[config.mk]
export PLATFORM = ihp-sg13g2
export DESIGN_NAME = layer2_mac
export DESIGN_NICKNAME = d
export VERILOG_FILES = /design/src/rtl/l2_pkg.sv /design/src/rtl/q88_saturate.sv /design/src/rtl/layer2_mac.sv
export SDC_FILE = /design/constraint.sdc
export NUM_CORES = 1
export LEC_CHECK = 0
export BUFFER_PORTS_ARGS = -buffer_cell sg13g2_buf_2
export CAP_MARGIN = 20
export CORE_ASPECT_RATIO = 2
export CORE_MARGIN = 20
export CORE_UTILIZATION = 60
export DETAILED_ROUTE_END_ITERATION = 6
export PLACE_DENSITY = 0.81
export SLEW_MARGIN = 30
export SYNTH_ARGS = -nofsm -noshare
export SYNTH_HDL_FRONTEND = slang
export SYNTH_SLANG_ARGS = --single-unit
[constraint.sdc]
create_clock -name clk -period 4.8 [get_ports clk]
set_input_delay 0.48 -clock clk [delete_from_list [all_inputs] [get_ports clk]]
set_output_delay 0.48 -clock clk [all_outputs]
set_load 0.02 [all_outputs]
[src/rtl/l2_pkg.sv]
// Shared definitions for the output-layer MAC: number format, saturation
// limits and the controller state encoding.
package l2_pkg;

  localparam int DATA_W        = 16;
  localparam int FRAC_BITS     = 8;
  localparam int ACC_W_DEFAULT = 40;
  localparam int PROD_W        = 2 * DATA_W;

  localparam logic [DATA_W-1:0] SAT_MAX = 16'h7FFF;
  localparam logic [DATA_W-1:0] SAT_MIN = 16'h8000;

  typedef enum logic [2:0] {
    IDLE,
    ISSUE,
    DRAIN1,
    DRAIN2,
    DRAIN3,
    EMIT,
    DONE
  } l2_state_t;

endpackage

[src/rtl/q88_saturate.sv]
// Converts a wide Q.16 accumulator back to Q8.8: arithmetic shift right by
// FRAC_BITS (rounds toward -inf), then clamps into the signed 16-bit range.
module q88_saturate
  import l2_pkg::*;
#(
  parameter int ACC_W = ACC_W_DEFAULT
) (
  input  logic signed [ACC_W-1:0]  acc,
  output logic        [DATA_W-1:0] q
);

  logic signed [ACC_W-1:0]      shifted;
  logic        [ACC_W-DATA_W:0] hi_bits;
  logic                         in_range;

  // The value fits in 16 bits when every bit from the sign bit of the 16-bit
  // result upward is a copy of the same sign.
  always_comb begin
    shifted  = acc >>> FRAC_BITS;
    hi_bits  = shifted[ACC_W-1:DATA_W-1];
    in_range = (&hi_bits) | (~|hi_bits);
    if (in_range) begin
      q = shifted[DATA_W-1:0];
    end else if (shifted[ACC_W-1]) begin
      q = SAT_MIN;
    end else begin
      q = SAT_MAX;
    end
  end

endmodule

[src/rtl/layer2_mac.sv]
// Output-layer multiply-accumulate: for each output neuron, streams the
// hidden activation row and the matching weight row, accumulates the Q8.8
// dot product and emits one saturated result per neuron.
module layer2_mac
  import l2_pkg::*;
#(
  parameter int N_IN    = 16,
  parameter int N_OUT   = 10,
  parameter int ACT_ROW = 0,
  parameter int ACC_W   = ACC_W_DEFAULT
) (
  input  logic              clk,
  input  logic              reset,
  input  logic              start,
  output logic              busy,
  output logic [3:0]        gs_row,
  output logic [3:0]        gs_col,
  input  logic [DATA_W-1:0] gs_rdata,
  output logic [3:0]        w2_addr,
  input  logic [DATA_W-1:0] w2_q,
  output logic              weight2_loadNextRow,
  output logic [DATA_W-1:0] m2result,
  output logic              m2_valid,
  output logic [3:0]        m2_idx,
  output logic              done
);

  localparam logic [3:0] I_LAST = 4'(N_IN - 1);
  localparam logic [3:0] J_LAST = 4'(N_OUT - 1);

  l2_state_t state_reg, state_next;
  logic [3:0] i_reg, i_next;
  logic [3:0] j_reg, j_next;
  logic       acc_clr;

  logic                     issue_d1_reg;
  logic                     prod_vld_reg;
  logic signed [PROD_W-1:0] prod_reg;
  logic signed [ACC_W-1:0]  acc_reg;
  logic        [DATA_W-1:0] sat_q;

  logic [3:0]        gs_row_reg, gs_col_reg, w2_addr_reg, m2_idx_reg;
  logic              busy_reg, m2_valid_reg, load_next_reg, done_reg;
  logic [DATA_W-1:0] m2result_reg;

  // State, address counter and neuron counter registers.
  always_ff @(posedge clk) begin
    if (!reset) begin
      state_reg <= IDLE;
      i_reg     <= '0;
      j_reg     <= '0;
    end else begin
      state_reg <= state_next;
      i_reg     <= i_next;
      j_reg     <= j_next;
    end
  end

  // Next-state logic; counters stop at their last value instead of wrapping.
  always_comb begin
    state_next = state_reg;
    i_next     = i_reg;
    j_next     = j_reg;
    acc_clr    = 1'b0;
    case (state_reg)
      IDLE: begin
        if (start) begin
          state_next = ISSUE;
          i_next     = '0;
          j_next     = '0;
          acc_clr    = 1'b1;
        end
      end
      ISSUE: begin
        if (i_reg == I_LAST) begin
          state_next = DRAIN1;
          i_next     = '0;
        end else begin
          i_next = i_reg + 4'd1;
        end
      end
      DRAIN1: state_next = DRAIN2;
      DRAIN2: state_next = DRAIN3;
      DRAIN3: state_next = EMIT;
      EMIT: begin
        if (j_reg < J_LAST) begin
          state_next = ISSUE;
          j_next     = j_reg + 4'd1;
          i_next     = '0;
          acc_clr    = 1'b1;
        end else begin
          state_next = DONE;
        end
      end
      DONE: begin
        state_next = IDLE;
        j_next     = '0;
      end
      default: state_next = IDLE;
    endcase
  end

  // Two-stage datapath: SRAM data arrives the cycle after its address, is
  // multiplied into prod_reg, then added into the accumulator a cycle later.
  always_ff @(posedge clk) begin
    if (!reset) begin
      issue_d1_reg <= 1'b0;
      prod_vld_reg <= 1'b0;
      prod_reg     <= '0;
      acc_reg      <= '0;
    end else begin
      issue_d1_reg <= (state_reg == ISSUE);
      prod_vld_reg <= issue_d1_reg;
      if (issue_d1_reg) begin
        prod_reg <= $signed(gs_rdata) * $signed(w2_q);
      end
      if (acc_clr) begin
        acc_reg <= '0;
      end else if (prod_vld_reg) begin
        acc_reg <= acc_reg + {{(ACC_W-PROD_W){prod_reg[PROD_W-1]}}, prod_reg};
      end
    end
  end

  q88_saturate #(.ACC_W(ACC_W)) u_sat (
    .acc (acc_reg),
    .q   (sat_q)
  );

  // Outputs are registered from the next-state view so each pulse lines up
  // with the state it belongs to.
  always_ff @(posedge clk) begin
    if (!reset) begin
      gs_row_reg    <= '0;
      gs_col_reg    <= '0;
      w2_addr_reg   <= '0;
      busy_reg      <= 1'b0;
      m2_valid_reg  <= 1'b0;
      load_next_reg <= 1'b0;
      done_reg      <= 1'b0;
      m2_idx_reg    <= '0;
      m2result_reg  <= '0;
    end else begin
      gs_row_reg    <= (state_next == ISSUE) ? 4'(ACT_ROW) : 4'd0;
      gs_col_reg    <= (state_next == ISSUE) ? i_next : 4'd0;
      w2_addr_reg   <= (state_next == ISSUE) ? i_next : 4'd0;
      busy_reg      <= (state_next != IDLE);
      m2_valid_reg  <= (state_next == EMIT);
      load_next_reg <= (state_next == EMIT);
      done_reg      <= (state_next == DONE);
      if (state_next == EMIT) begin
        m2_idx_reg <= j_reg;
      end
      if (state_reg == DRAIN3) begin
        m2result_reg <= sat_q;
      end
    end
  end

  assign gs_row              = gs_row_reg;
  assign gs_col              = gs_col_reg;
  assign w2_addr             = w2_addr_reg;
  assign busy                = busy_reg;
  assign m2_valid            = m2_valid_reg;
  assign weight2_loadNextRow = load_next_reg;
  assign done                = done_reg;
  assign m2_idx              = m2_idx_reg;
  assign m2result            = m2result_reg;

endmodule

==> key figures <==
Status
  • Outcome: finished clean

Final layout
  • Largest register FFs: 40
  • Commonest non-fill, non-tap cells in the layout: nand2_1, xnor2_1, buf_1, nor2_1, o21ai_1
  • Ant diodes: 0
  • Ratio of cells with drive above 1 in the final layout: 0.0715
  • Most common cell after layout, fill and taps aside: nand2_1
  • Cell Count, Final, Fillers Out: ~3.5k
  • Synthesis-to-finish area growth: 11.1%
  • Final #Nets: 3,504

Routing
  • Drc violations: 0
  • DR vias/cell: 6.24
  • Post-route ant nets: 0
  • Total number of vias: 21.6k
  • DR iter-0 viols: 1,664
  • DRT Pass-1 Iters: 5
  • Wirelength per Cell: ~22 um
  • Overall routed net length: 74,700 um

Flow run
  • Maxcap violations: 0

Timing
  • Actual slew at the worst max-slew pin: 439 ps
  • Final worst-path cycle share: 0.952
  • Number of max-slew violations in the final report: 0
  • Achievable Freq: 0.219 GHz
  • Clock skew: 3.69 ps
  • Final Hold Fails: 0
  • Crit path time final: 4570 ps
  • Relative slew slack: 0.825
  • Max-fanout violation count: 0
  • Setup violators final: 0

Floorplanning
  • Die X: 212 um
  • IO Count: 71
  • Core ar.: 58,300 um2
  • Die H: about 380 um
  • Initial core utilization: 0.608
  • FP Rows: 90
  • Tapcells: 0
  • Die ar.: 81,300 um2

Power and ir drop
  • PD cells: 247 nW/um2
  • P_leak: between 1000 and 1500 nW
  • Pwr Total: 0.00971 W
  • Worst VDD drop: 19,600 uV

Clocking
  • Clock slew at reported path FFs: 20 ps
  • CTS tree: done
  • # H-tree levels: 4
  • CTS buffer count: 25
  • Hold buffer count at cts: 0
  • Longest Clk Path Bufs: 3
  • Latest clock arrival within the worst-skew pair: 230 ps
  • Root buf cell: buf_16
  • Clock sinks: 112

Synth
  • Area of the mapped netlist: 35,400 um2
  • Sequential area share after synthesis: 0.155
  • Ys Warns: 1
  • Post-synth cell types: 37
  • Syn avg cell area: 11.3 um2
  • Ys flop type: dfrbpq_1
  • #FFs+latches synth: 112
  • Mapped Cells: 3,140

Setup path
  • R2R depth: 28
  • Worst r2r src: prod_reg[1]
  • Critical path endpoint category: flip-flop
  • Critical path's largest stage delay: 240 ps
  • Critical Path AT: 4670 ps
  • Crit path from: w2_q[1]
  • R2R Setup Slk: 450 ps
  • Worst endpoint required time: 4900 ps
  • Critical path class: input pin to flip-flop
  • Worst R2R End: acc_reg[34]
  • Critical path's slowest cell: a221oi_1
  • CP startpoint kind: input pin
  • Crit path max fanout: 8
  • Cell mode on critical path: o21ai_1

Placed design
  • # port buffers: 66
  • DP Wirelength: slightly above 60,000 um
  • Placed cell count: approximately 3.3k
  • RePlAce Congestion: 0.527

Min path
  • Hold Startpoint: m2_idx[3]
  • Hold depth: 2
  • HP Class: flip-flop to flip-flop
  • Worst Hold Path EP: m2_idx[3]

Global routing
  • First-pass GRT wire length: 115,000 um
  • Largest net degree at the start of global routing: 9
  • Number of global-route vias before repair: 18.5k
  • Tot GR Track Use: 0.114
  • Antenna violations before repair: 0
  • Final global-route overflow total: 0
-- per-stage QoR --
stage          worst slack [ps]  hold WS (ps)  utilization  instance area (um2)  TNS, ps
5_1_grt                   -97.9           314        0.676                39400     -274
3_3_place_gp               63.9           288        0.629                36700        0
2_1_floorplan               216           293            -                36300        0
6_report                    228           298        0.676                39400        0
4_1_cts                     107           301        0.649                37800        0
3_5_place_dp               -141           295        0.629                36700     -391
-- layout make-up --
class                           instances  area [um2]
Clock buffer                           25        1130
Fill cell                            3113       18900
Inverter                               96         524
Multi-Input combinational cell       2607       26800
Sequential cell                       112        5490
Tie cell                              116         842
Timing Repair Buffer                  511        4580
-- cells in the mapped netlist (all sizes together), types with 22 or more instances --
library cell	count	area share
xor2	180	0.074
inv	96	0.015
a21o	58	0.021
a22oi	62	0.019
nand2b	63	0.016
a21oi	238	0.061
nand2	470	0.097
and2	82	0.021
nand3b	22	0.0079
nor2	315	0.065
nand3	47	0.012
nand4	52	0.016
xnor2	428	0.18
o21ai	288	0.074
buf	323	0.079
nor3	54	0.014
or2	66	0.017
dfrbpq	112	0.15
nor2b	68	0.017
a221oi	31	0.013
-- power breakdown --
part | total (W) | switching, W | internal (W)
sequential | 0.00141 | 0.0000468 | 0.00136
combinational | 0.00725 | 0.00396 | 0.00329
clock | 0.00106 | 0.000299 | 0.000757
-- kinds of logic (layout without fill, tap and decap cells) --
logic type	count (synthesis)	in the layout	share of synthesized area
muxes	20	20	0.0102
DFF	112	112	0.155
AOI/OAI and AO/OA	677	677	0.187
and+or+nand+nor	1302	1302	0.305
buffers and inverters	419	632	0.0935
other	2	116	0.000410
xor gates and xnor gates	608	608	0.249
-- metal layers --
layer / wire length, um / track usage / up-vias
Metal2: 42600 / 0.342 / 9562
Metal4: 8300 / 0.0117 / 6
Metal1: - / - / 10868
Metal5: 8 / 0 / -
Metal3: 23800 / 0.128 / 1198
-- critical path: cells and delay by family --
kind	cells	cell delay [ps]
xor+xnor	1	130
compound gates	17	2430
simple gates	9	1040
buf+inv	6	590
-- worst max-delay path by stage --
| stage | end | slack [ps] | depth (start not counted) |
|---|---|---|---|
| 2_1_floorplan | prod_reg[31] | 220 | 33 |
| 3_3_place_gp | prod_reg[30] | 60 | 32 |
| 3_5_place_dp | prod_reg[30] | -140 | 31 |
| 4_1_cts | prod_reg[30] | 110 | 31 |
| 5_1_grt | prod_reg[29] | -100 | 33 |
| 6_report | prod_reg[30] | 230 | 33 |
-- timing repair --
item	in CTS	in global routing
endpoints found under the setup margin	0	4
gates resized for setup	0	125
endpoints found under the hold margin	0	0
setup buffers	0	128
Note: power is estimated with default switching activity, not from simulation.
